===== config.mk =====
export PLATFORM = ihp-sg13g2
export DESIGN_NAME = fetch_decode_ctrl
export DESIGN_NICKNAME = d
export VERILOG_FILES = /design/src/rtl/pipe_pkg.sv /design/src/rtl/sat_counter.sv /design/src/rtl/fetch_decode_ctrl.sv
export SDC_FILE = /design/constraint.sdc
export NUM_CORES = 1
export LEC_CHECK = 0
export ABC_AREA = 1
export BUFFER_PORTS_ARGS = -buffer_cell sg13g2_buf_2
export CORE_MARGIN = 20
export CORE_UTILIZATION = 46
export CTS_CLUSTER_DIAMETER = 50
export DETAILED_ROUTE_END_ITERATION = 10
export PLACE_DENSITY = 0.85
export SETUP_SLACK_MARGIN = 0.5
export SLEW_MARGIN = 10
export SYNTH_ARGS = -nofsm -noshare
export SYNTH_HDL_FRONTEND = slang
export SYNTH_SLANG_ARGS = --single-unit

===== constraint.sdc =====
create_clock -name clk -period 2.16 [get_ports clk]
set_input_delay 0 -clock clk [delete_from_list [all_inputs] [get_ports clk]]
set_output_delay 0 -clock clk [all_outputs]
set_load 0.01 [all_outputs]

===== src/rtl/pipe_pkg.sv =====
// Shared constants for the fetch/decode pipeline control slice: reset and NOP
// values, instruction field positions and the ID/EX bubble encoding.
package pipe_pkg;

  localparam int          XLEN      = 32;
  localparam int          CTRL_W    = 8;
  localparam int          CNT_W     = 16;
  localparam logic [31:0] RESET_PC  = 32'h0000_0000;
  localparam logic [31:0] NOP_INSTR = 32'h0000_0013;

  localparam int RS1_LSB = 15;
  localparam int RS2_LSB = 20;
  localparam int RD_LSB  = 7;
  localparam int REG_W   = 5;

  // Non-control half of a bubble; the control bundle of a bubble is all zeros.
  localparam logic [REG_W-1:0] BUBBLE_RD      = '0;
  localparam logic             BUBBLE_MEMREAD = 1'b0;
  localparam logic             BUBBLE_VALID   = 1'b0;

  function automatic logic [REG_W-1:0] reg_field(input logic [31:0] instr, input int lsb);
    return instr[lsb +: REG_W];
  endfunction

endpackage


===== src/rtl/sat_counter.sv =====
// Event counter that sticks at its maximum value instead of wrapping.
module sat_counter #(
  parameter int CNT_W = 16
) (
  input  logic             clk,
  input  logic             reset,
  input  logic             inc,
  output logic [CNT_W-1:0] cnt
);

  logic [CNT_W-1:0] cnt_reg;

  always_ff @(posedge clk) begin
    if (reset) begin
      cnt_reg <= '0;
    end else if (inc && (cnt_reg != {CNT_W{1'b1}})) begin
      cnt_reg <= cnt_reg + CNT_W'(1);
    end
  end

  assign cnt = cnt_reg;

endmodule


===== src/rtl/fetch_decode_ctrl.sv =====
// PC, IF/ID and ID/EX-control registers with reset > flush > stall > advance
// priority, plus stall/flush event counters.
module fetch_decode_ctrl
  import pipe_pkg::*;
#(
  parameter int                XLEN      = pipe_pkg::XLEN,
  parameter logic [XLEN-1:0]   RESET_PC  = XLEN'(pipe_pkg::RESET_PC),
  parameter logic [31:0]       NOP_INSTR = pipe_pkg::NOP_INSTR,
  parameter int                CTRL_W    = pipe_pkg::CTRL_W,
  parameter int                CNT_W     = pipe_pkg::CNT_W
) (
  input  logic              clk,
  input  logic              reset,
  input  logic              stall_in,
  input  logic              branch_taken,
  input  logic [XLEN-1:0]   branch_target,
  input  logic [31:0]       imem_instr,
  input  logic [CTRL_W-1:0] id_ctrl,
  input  logic [4:0]        id_rd,
  input  logic              id_memread,
  output logic [XLEN-1:0]   pc_out,
  output logic [XLEN-1:0]   ifid_pc,
  output logic [31:0]       ifid_instr,
  output logic              ifid_valid,
  output logic [4:0]        ifid_rs1,
  output logic [4:0]        ifid_rs2,
  output logic [CTRL_W-1:0] idex_ctrl,
  output logic [4:0]        idex_rd,
  output logic              idex_memread,
  output logic              idex_valid,
  output logic [CNT_W-1:0]  stall_cnt,
  output logic [CNT_W-1:0]  flush_cnt
);

  logic [XLEN-1:0]   pc_reg;
  logic [XLEN-1:0]   ifid_pc_reg;
  logic [31:0]       ifid_instr_reg;
  logic              ifid_valid_reg;
  logic [CTRL_W-1:0] idex_ctrl_reg;
  logic [4:0]        idex_rd_reg;
  logic              idex_memread_reg;
  logic              idex_valid_reg;

  logic do_flush;
  logic do_stall;

  assign do_flush = branch_taken;
  assign do_stall = stall_in && !branch_taken;

  always_ff @(posedge clk) begin
    if (reset) begin
      pc_reg           <= RESET_PC;
      ifid_pc_reg      <= '0;
      ifid_instr_reg   <= NOP_INSTR;
      ifid_valid_reg   <= 1'b0;
      idex_ctrl_reg    <= '0;
      idex_rd_reg      <= BUBBLE_RD;
      idex_memread_reg <= BUBBLE_MEMREAD;
      idex_valid_reg   <= BUBBLE_VALID;
    end else if (do_flush) begin
      pc_reg           <= branch_target;
      ifid_pc_reg      <= '0;
      ifid_instr_reg   <= NOP_INSTR;
      ifid_valid_reg   <= 1'b0;
      idex_ctrl_reg    <= '0;
      idex_rd_reg      <= BUBBLE_RD;
      idex_memread_reg <= BUBBLE_MEMREAD;
      idex_valid_reg   <= BUBBLE_VALID;
    end else if (do_stall) begin
      // PC and IF/ID hold; only ID/EX takes the bubble.
      idex_ctrl_reg    <= '0;
      idex_rd_reg      <= BUBBLE_RD;
      idex_memread_reg <= BUBBLE_MEMREAD;
      idex_valid_reg   <= BUBBLE_VALID;
    end else begin
      pc_reg         <= pc_reg + XLEN'(4);
      ifid_pc_reg    <= pc_reg;
      ifid_instr_reg <= imem_instr;
      ifid_valid_reg <= 1'b1;
      if (ifid_valid_reg) begin
        idex_ctrl_reg    <= id_ctrl;
        idex_rd_reg      <= id_rd;
        idex_memread_reg <= id_memread;
        idex_valid_reg   <= 1'b1;
      end else begin
        idex_ctrl_reg    <= '0;
        idex_rd_reg      <= BUBBLE_RD;
        idex_memread_reg <= BUBBLE_MEMREAD;
        idex_valid_reg   <= BUBBLE_VALID;
      end
    end
  end

  sat_counter #(.CNT_W(CNT_W)) u_stall_cnt (
    .clk   (clk),
    .reset (reset),
    .inc   (do_stall),
    .cnt   (stall_cnt)
  );

  sat_counter #(.CNT_W(CNT_W)) u_flush_cnt (
    .clk   (clk),
    .reset (reset),
    .inc   (do_flush),
    .cnt   (flush_cnt)
  );

  assign pc_out       = pc_reg;
  assign ifid_pc      = ifid_pc_reg;
  assign ifid_instr   = ifid_instr_reg;
  assign ifid_valid   = ifid_valid_reg;
  assign ifid_rs1     = reg_field(ifid_instr_reg, RS1_LSB);
  assign ifid_rs2     = reg_field(ifid_instr_reg, RS2_LSB);
  assign idex_ctrl    = idex_ctrl_reg;
  assign idex_rd      = idex_rd_reg;
  assign idex_memread = idex_memread_reg;
  assign idex_valid   = idex_valid_reg;

endmodule

==> results by group, run 1 <==
STA
  • Peak Freq: between 400 and 500 MHz
  • Setup WS post-layout: -0.1314 ns
  • RSZ-0062 raised after global routing: true
  • Slew of the pin with the lowest slew margin: 0.2597 ns
  • # setup viols final: 11
  • Setup TNS: -0.9291 ns
  • Final period util: 106.1%
  • Final min period: between 2 and 2.5 ns
  • Skew final: between 0.008 and 0.009 ns
  • Slew Viols, Final: 0
  • Max-fanout violation count: 1
  • Final hold viol count: 0
  • Relative slew slack: between 80% and 90%

Logic synthesis
  • Library cells used by synthesis: 20
  • Most common library cells after synthesis: 144 x dfrbpq_1, 107 x o21ai_1, 102 x a21oi_1
  • Most frequent cell after synthesis: dfrbpq_1
  • Synth top area cells: dfrbpq_1 60%, o21ai_1 8.2%, a21oi_1 7.8%
  • Ys flop type: dfrbpq_1
  • Synth warn: 1
  • Synthesized instance count: just over 700
  • Largest area contributor in the netlist: dfrbpq_1
  • Post-synth top area share: between 50% and 60%
  • Synthesized cell area: between 10,000 and 15,000 um2
  • Seq/Total Area, Yosys: approximately three fifths
  • Mean Syn Cell Area: ~16 um2
  • Number of synthesized register bits: 144

Clocking
  • Worst-path clk slew: around 0.030 ns
  • Clock Tree Buf Depth: 3
  • Worst-Skew Late Latency: around 0.37 ns
  • Root Driver: buf_8
  • H-tree lvl count: 5
  • Total CTS buffers: slightly below 50
  • CTS tree: built
  • CTS sink cnt: 144

Die
  • Core box area: 24,770 um2
  • Num ports: 236
  • Tap cells: 0
  • Die Ht: roughly 200 um
  • Chip width: around 200 um
  • Initial Util: 47.79%
  • Die Area: approximately 40,000 um2
  • # rows: between 40 and 50

Worst setup path
  • Type of origin of the critical path: flip-flop
  • Crit path cell chain: nand3_1 -> nor3_2 -> nand4_1 -> buf_2 -> nor3_2 -> nand4_1 -> nor3_2 -> nand4_1 -> nor3_2 -> nand4_1 -> buf_1 -> buf_8 -> nor2_2 -> buf_1 -> o21ai_1 -> a21oi_1
  • Instance count on the critical path: 16
  • Flop-to-flop setup slack: -0.13 ns
  • FF-to-FF End: pc_out[26]
  • Worst r2r path cells: 16
  • CP Max Fanout: 3
  • Worst Path Arrival: 2.54 ns
  • Worst R2R Start: pc_out[4]
  • CP endpoint kind: flip-flop
  • CP max stage cell: nand4_1
  • Data required time of the critical path: 2.41 ns
  • CP top delay family: simple AND/OR/NAND/NOR gates
  • Setup Crit Path Kind: flip-flop to flip-flop
  • Largest stage delay on the critical path: roughly 0.21 ns
  • CP Buf/Inv Count: 4

Min path
  • Hold Crit Depth: 4
  • Hold Crit Start: branch_taken
  • Hold Path End: pc_out[5]
  • Hold Crit Class: input port to flip-flop

Global route
  • Vias in the first global route: 7,738
  • First-pass GRT wire length: ~59,000 um
  • Overflow after GRT: 0
  • Largest net degree at the start of global routing: 17
  • All-Layer GR Usage: 13.14%
  • Antenna violations before repair: 0

Final layout
  • Fin nets: 1,497
  • Post-Route Utilization: 80.93%
  • Non-filler instance count after layout: 1,429
  • Fillers: approximately 850
  • Diodes inserted: 0
  • Fraction of layout instances using a drive strength above 1: 31.56%
  • Area growth from synthesis to layout: 69.33%

Placement
  • Port Buf Inserts: around 240
  • Gp weighted congestion: roughly 0.56
  • Placed insts: between 1,000 and 1,500
  • HPWL after DPL: 24,410 um

Status
  • Failing checks: max-fanout violations, negative setup slack
  • Status: finished, violations left

Routing
  • DRT iter0 DRCs: between 600 and 700
  • Total number of vias: 8,210
  • Wire length per cell: around 30 um
  • Drt pass-1 iters: 5
  • Final wirelength: 42,690 um
  • Post-DRT Antenna Nets: 0
  • DRC: 0
  • Drt via density: between 5 and 6

Power
  • Pwr Density: roughly 380 nW/um2
  • Maximum VDD drop: approximately 0.007 V
  • PnR Total Power: roughly 7.6 mW
  • Leak Pwr: a little under 500 nW

Flow run
  • Max Cap Violations: 0
power by group:
part           total (mW)  internal (mW)  switching [mW]
sequential           3.78           3.73          0.0514
clock                3.27           2.22            1.05
combinational       0.596          0.266           0.330
worst max-delay path by stage:
stage	startpoint	to	slack, ns
after floorplan	pc_out[3]	pc_out[31]	-0.23
after global placement	pc_out[3]	pc_out[31]	0.08
after detailed placement	pc_out[3]	pc_out[31]	-0.03
after CTS	pc_out[4]	pc_out[30]	0.07
after global routing	pc_out[4]	pc_out[30]	-0.33
final	pc_out[4]	pc_out[26]	-0.13
what timing repair did:
| item | 4_1_cts | 5_1_grt |
|---|---|---|
| pin swaps | 26 | 34 |
| hold buffers | 87 | 0 |
| endpoints found under the setup margin | 45 | 48 |
| hold endpoints to repair | 85 | 0 |
| gates resized for setup | 55 | 96 |
| gates cloned | 0 | 0 |
| setup buffers | 136 | 25 |
worst reg2reg max path: stages (launching register included):
cell and delay [ns]:
dfrbpq_2 0.18, nand3_1 0.13, nor3_2 0.12, nand4_1 0.11, buf_2 0.11, nor3_2 0.08, nand4_1 0.17, nor3_2 0.14
nand4_1 0.21, nor3_2 0.15, nand4_1 0.20, buf_1 0.13, buf_8 0.08, nor2_2 0.08, buf_1 0.11, o21ai_1 0.08
a21oi_1 0.07
cells by family after synthesis:
logic type,share of synthesized area (%)
buffers and inverters,7.617
other,0.06130
flip-flops,59.59
XOR/XNOR,0.6130
AND/OR/NAND/NOR,13.95
AO/OA/AOI/OAI,18.17
per-layer routing:
layer   GRT usage (%)  vias up  wire [um]
Metal1              -     3783          -
Metal2          34.90     3903      22120
Metal3          17.84      512      16570
Metal4          1.960       12       3938
Metal5              0        -         59
final cells by class:
class | count | area [um2] | area share (%)
clock buffer | 49 | 1504 | 7.503
clock inverter | 16 | 87.09 | 0.4344
inverter | 99 | 575.2 | 2.869
multi-input combinational | 428 | 4311 | 21.50
sequential | 144 | 7071 | 35.27
tie | 144 | 1045 | 5.213
timing repair buffer | 549 | 5454 | 27.21
placed cells by master (no fill, tap or decap):
| cell type | n |
|---|---|
| dfrbpq_1 | 135 |
| inv_1 | 105 |
| nor2b_2 | 12 |
| buf_4 | 1 |
| o21ai_1 | 107 |
| a21o_1 | 1 |
| inv_8 | 1 |
| nand4_1 | 7 |
| tiehi | 144 |
| nor2_1 | 20 |
| xnor2_1 | 5 |
| nor3_2 | 31 |
| nor3_1 | 4 |
| buf_16 | 16 |
| buf_8 | 44 |
| a21oi_1 | 98 |
| buf_1 | 178 |
| inv_4 | 2 |
| and3_1 | 1 |
| dfrbpq_2 | 9 |
| a21oi_2 | 4 |
| buf_2 | 272 |
| nand3_1 | 22 |
| nor2b_1 | 17 |
| nand2_2 | 18 |
| nand2b_1 | 2 |
| a221oi_1 | 13 |
| inv_2 | 7 |
| nand2_1 | 27 |
| dlygate4sd3_1 | 87 |
| and3_2 | 1 |
| a22oi_1 | 5 |
| nor2_2 | 33 |
metrics by stage:
step / cell area, um2 / hold slack (ns) / setup WS, ns
5_1_grt: 20050 / 0.01933 / -0.3250
4_1_cts: 19410 / 0.001161 / 0.06722
2_1_floorplan: 12930 / 0.09013 / -0.2285
3_5_place_dp: 15180 / 0.1548 / -0.02607
3_3_place_gp: 15180 / 0.1541 / 0.07866
6_report: 20050 / 0.01494 / -0.1314
No activity file was read; power rests on OpenSTA's default activity.
==> run 2: changes to the inputs <==
--- a/config.mk
+++ b/config.mk
@@ -8,11 +8,12 @@
 export ABC_AREA = 1
 export BUFFER_PORTS_ARGS = -buffer_cell sg13g2_buf_2
 export CORE_MARGIN = 20
-export CORE_UTILIZATION = 46
+export CORE_UTILIZATION = 45
 export CTS_CLUSTER_DIAMETER = 50
 export DETAILED_ROUTE_END_ITERATION = 10
-export PLACE_DENSITY = 0.85
+export PLACE_DENSITY = 0.84
 export SETUP_SLACK_MARGIN = 0.5
+export SKIP_LAST_GASP = 1
 export SLEW_MARGIN = 10
 export SYNTH_ARGS = -nofsm -noshare
 export SYNTH_HDL_FRONTEND = slang
==> run 2 against run 1 <==
- the flow still finishes with violations (max-fanout violations, negative setup slack)
- via count down 2.6%
- clock power fell by 1%
- core utilization fell by 2.9 points
- hold slack improved by 0.021 ns
- fmax up 2.3%
- first-iteration DRC count decreased by 32%
==> results by group, run 2 (synthesized netlist as in run 1, its figures left out) <==
Power
  • Maximum VDD drop: approximately 0.011 V
  • Power Internal: between 6 and 7 mW
  • Clock Power Share: between 40% and 50%
  • Combinational Power Share: roughly 8%
  • PnR Total Power: about 7.6 mW
  • Sw frac: a little under a fifth
  • Pwr Density: about 380 nW/um2
  • Leak Pwr: 548.5 nW
  • Switching power: around 1.4 mW
  • Reg power frac: 49.7%

Clocking
  • Root Driver: buf_8
  • H-tree lvl count: 5
  • CTS sink cnt: 144
  • Worst-Skew Late Latency: ~0.37 ns
  • Total CTS buffers: 49
  • CTS tree: built
  • Clock Tree Buf Depth: 3
  • Worst-path clk slew: approximately 0.020 ns

STA
  • Setup WS post-layout: -0.08049 ns
  • Peak Freq: roughly 450 MHz
  • Slew Viols, Final: 0
  • Relative slew slack: between 80% and 90%
  • Skew final: 0.005779 ns
  • Max-fanout violation count: 1
  • Final period util: 103.7%
  • # setup viols final: 8
  • RSZ-0062 raised after global routing: true
  • Slew of the pin with the lowest slew margin: approximately 0.3 ns
  • Final hold viol count: 0
  • Final min period: about 2.2 ns

Routing
  • Drt pass-1 iters: 5
  • Final wirelength: roughly 40,000 um
  • Post-DRT Antenna Nets: 0
  • Wire length per cell: between 20 and 30 um
  • Total number of vias: around 8,000
  • DRT iter0 DRCs: roughly 460
  • Drt via density: between 5 and 6
  • DRC: 0

Die
  • Core box area: 25,680 um2
  • Die Area: ~40,000 um2
  • Chip width: just over 200 um
  • Initial Util: between 40% and 50%
  • # rows: 42
  • Num ports: 236
  • Die Ht: between 200 and 250 um
  • Tap cells: 0

Final layout
  • Commonest non-fill, non-tap cell in the layout: buf_2
  • Fillers: roughly 970
  • Fraction of layout instances using a drive strength above 1: between 20% and 30%
  • Post-Route Utilization: around 78%
  • Cell area after layout: around 20,000 um2
  • Most frequent cells in the layout: 263 x buf_2, 193 x buf_1, 144 x tiehi
  • Fin nets: between 1,500 and 2,000
  • Diodes inserted: 0
  • Area growth from synthesis to layout: 69.21%

Global route
  • Vias in the first global route: 7,691
  • Antenna violations before repair: 0
  • Largest net degree at the start of global routing: 17
  • All-Layer GR Usage: 12.22%
  • Overflow after GRT: 0
  • First-pass GRT wire length: roughly 57,000 um

Worst setup path
  • CP Max Fanout: 7
  • Worst r2r path cells: 17
  • CP max stage cell: dfrbpq_2
  • Setup Crit Path Kind: flip-flop to flip-flop
  • Crit path cell chain: nand3_1 -> nor3_2 -> nand4_1 -> buf_2 -> nor3_2 -> nand4_1 -> nor3_2 -> nand4_1 -> nor3_2 -> nand4_1 -> buf_2 -> nor3_2 -> buf_8 -> buf_1 -> nand4_1 -> nand2_1 -> a21oi_1
  • CP Buf/Inv Count: 4
  • Type of origin of the critical path: flip-flop
  • Data required time of the critical path: roughly 2.4 ns
  • Flop-to-flop setup slack: -0.08 ns
  • Worst R2R Start: pc_out[2]
  • CP top delay family: simple AND/OR/NAND/NOR gates
  • Worst Path Arrival: about 2.5 ns
  • FF-to-FF End: pc_out[31]
  • Largest stage delay on the critical path: around 0.18 ns
  • CP endpoint kind: flip-flop

Min path
  • Hold Path End: ifid_valid
  • Hold Crit Start: stall_in
  • Hold Crit Depth: 3
  • Hold Crit Class: input port to flip-flop

Placement
  • Placed Area: between 15,000 and 20,000 um2
  • HPWL after DPL: ~24,000 um
  • Pre-CTS setup slack: -0.02566 ns
  • Port Buf Inserts: approximately 240
  • Gp weighted congestion: 0.6097

Status
  • Status: finished, violations left
  • Failing checks: max-fanout violations, negative setup slack

Flow run
  • Max Cap Violations: 0
==> run 2: cell types whose count changed in the layout (fill, tap and decap cells not counted), sizes merged <==
cell         before  now
buf             511  513
dlygate4sd3      87   89
==> run 2: layout make-up <==
cell class / count / area [um2] / area share [%]
timing repair buffer: 553 / 5463 / 27.27
sequential: 144 / 7071 / 35.30
inverter: 99 / 596.9 / 2.980
clock buffer: 49 / 1504 / 7.508
multi-input combinational: 428 / 4266 / 21.29
tie: 144 / 1045 / 5.217
clock inverter: 16 / 87.09 / 0.4347
==> run 2: power by group through the flow <==
stage | sequential [mW] | combinational, mW | clock (mW)
global placement | 3.80 | 0.408 | 0
finish | 3.78 | 0.593 | 3.23
global route | 3.78 | 0.640 | 3.36
floorplan | 3.81 | 0.190 | 0
detailed placement | 3.80 | 0.413 | 0
CTS | 3.77 | 0.535 | 3.21
==> run 2: timing repair <==
item	4_1_cts	5_1_grt
pin swaps	15	34
endpoints found under the setup margin	44	46
gates resized for setup	41	90
hold endpoints to repair	81	0
setup buffers	130	35
hold buffers	89	0
==> run 2: worst max-delay path by stage <==
stage,from,endpoint,slack [ns],depth (start not counted)
finish,pc_out[2],pc_out[31],-0.08,17
global route,pc_out[2],pc_out[31],-0.24,17
CTS,pc_out[3],pc_out[28],0.05,16
detailed placement,pc_out[3],pc_out[29],-0.03,14
global placement,pc_out[3],pc_out[29],0.07,14
floorplan,pc_out[3],pc_out[31],-0.23,14
==> run 2: layer usage <==
| metal | GRT usage [%] | share of wire, % | vias to the layer above | routed length, um |
|---|---|---|---|---|
| Metal1 | - | - | 3800 | - |
| Metal2 | 31.06 | 52 | 3756 | 20840 |
| Metal3 | 17.98 | 40 | 434 | 16340 |
| Metal4 | 1.502 | 7.8 | 8 | 3136 |
| Metal5 | 0 | 0.17 | - | 68 |
==> run 2: worst register-to-register path: stages, from the launching register on <==
cell	delay [ns]
dfrbpq_2	0.18
nand3_1	0.15
nor3_2	0.14
nand4_1	0.11
buf_2	0.11
nor3_2	0.08
nand4_1	0.14
nor3_2	0.12
nand4_1	0.18
nor3_2	0.13
nand4_1	0.12
buf_2	0.12
nor3_2	0.13
buf_8	0.12
buf_1	0.07
nand4_1	0.10
nand2_1	0.06
a21oi_1	0.06
==> run 2: per-stage QoR <==
stage,setup TNS [ns],std cells,hold slack [ns]
after floorplan,-1.252,865,0.09013
after global placement,0,1114,0.1537
after detailed placement,-0.05371,1114,0.1548
after CTS,0,1398,0.002666
after global routing,-2.160,1433,0.02546
final,-0.2842,1433,0.03577
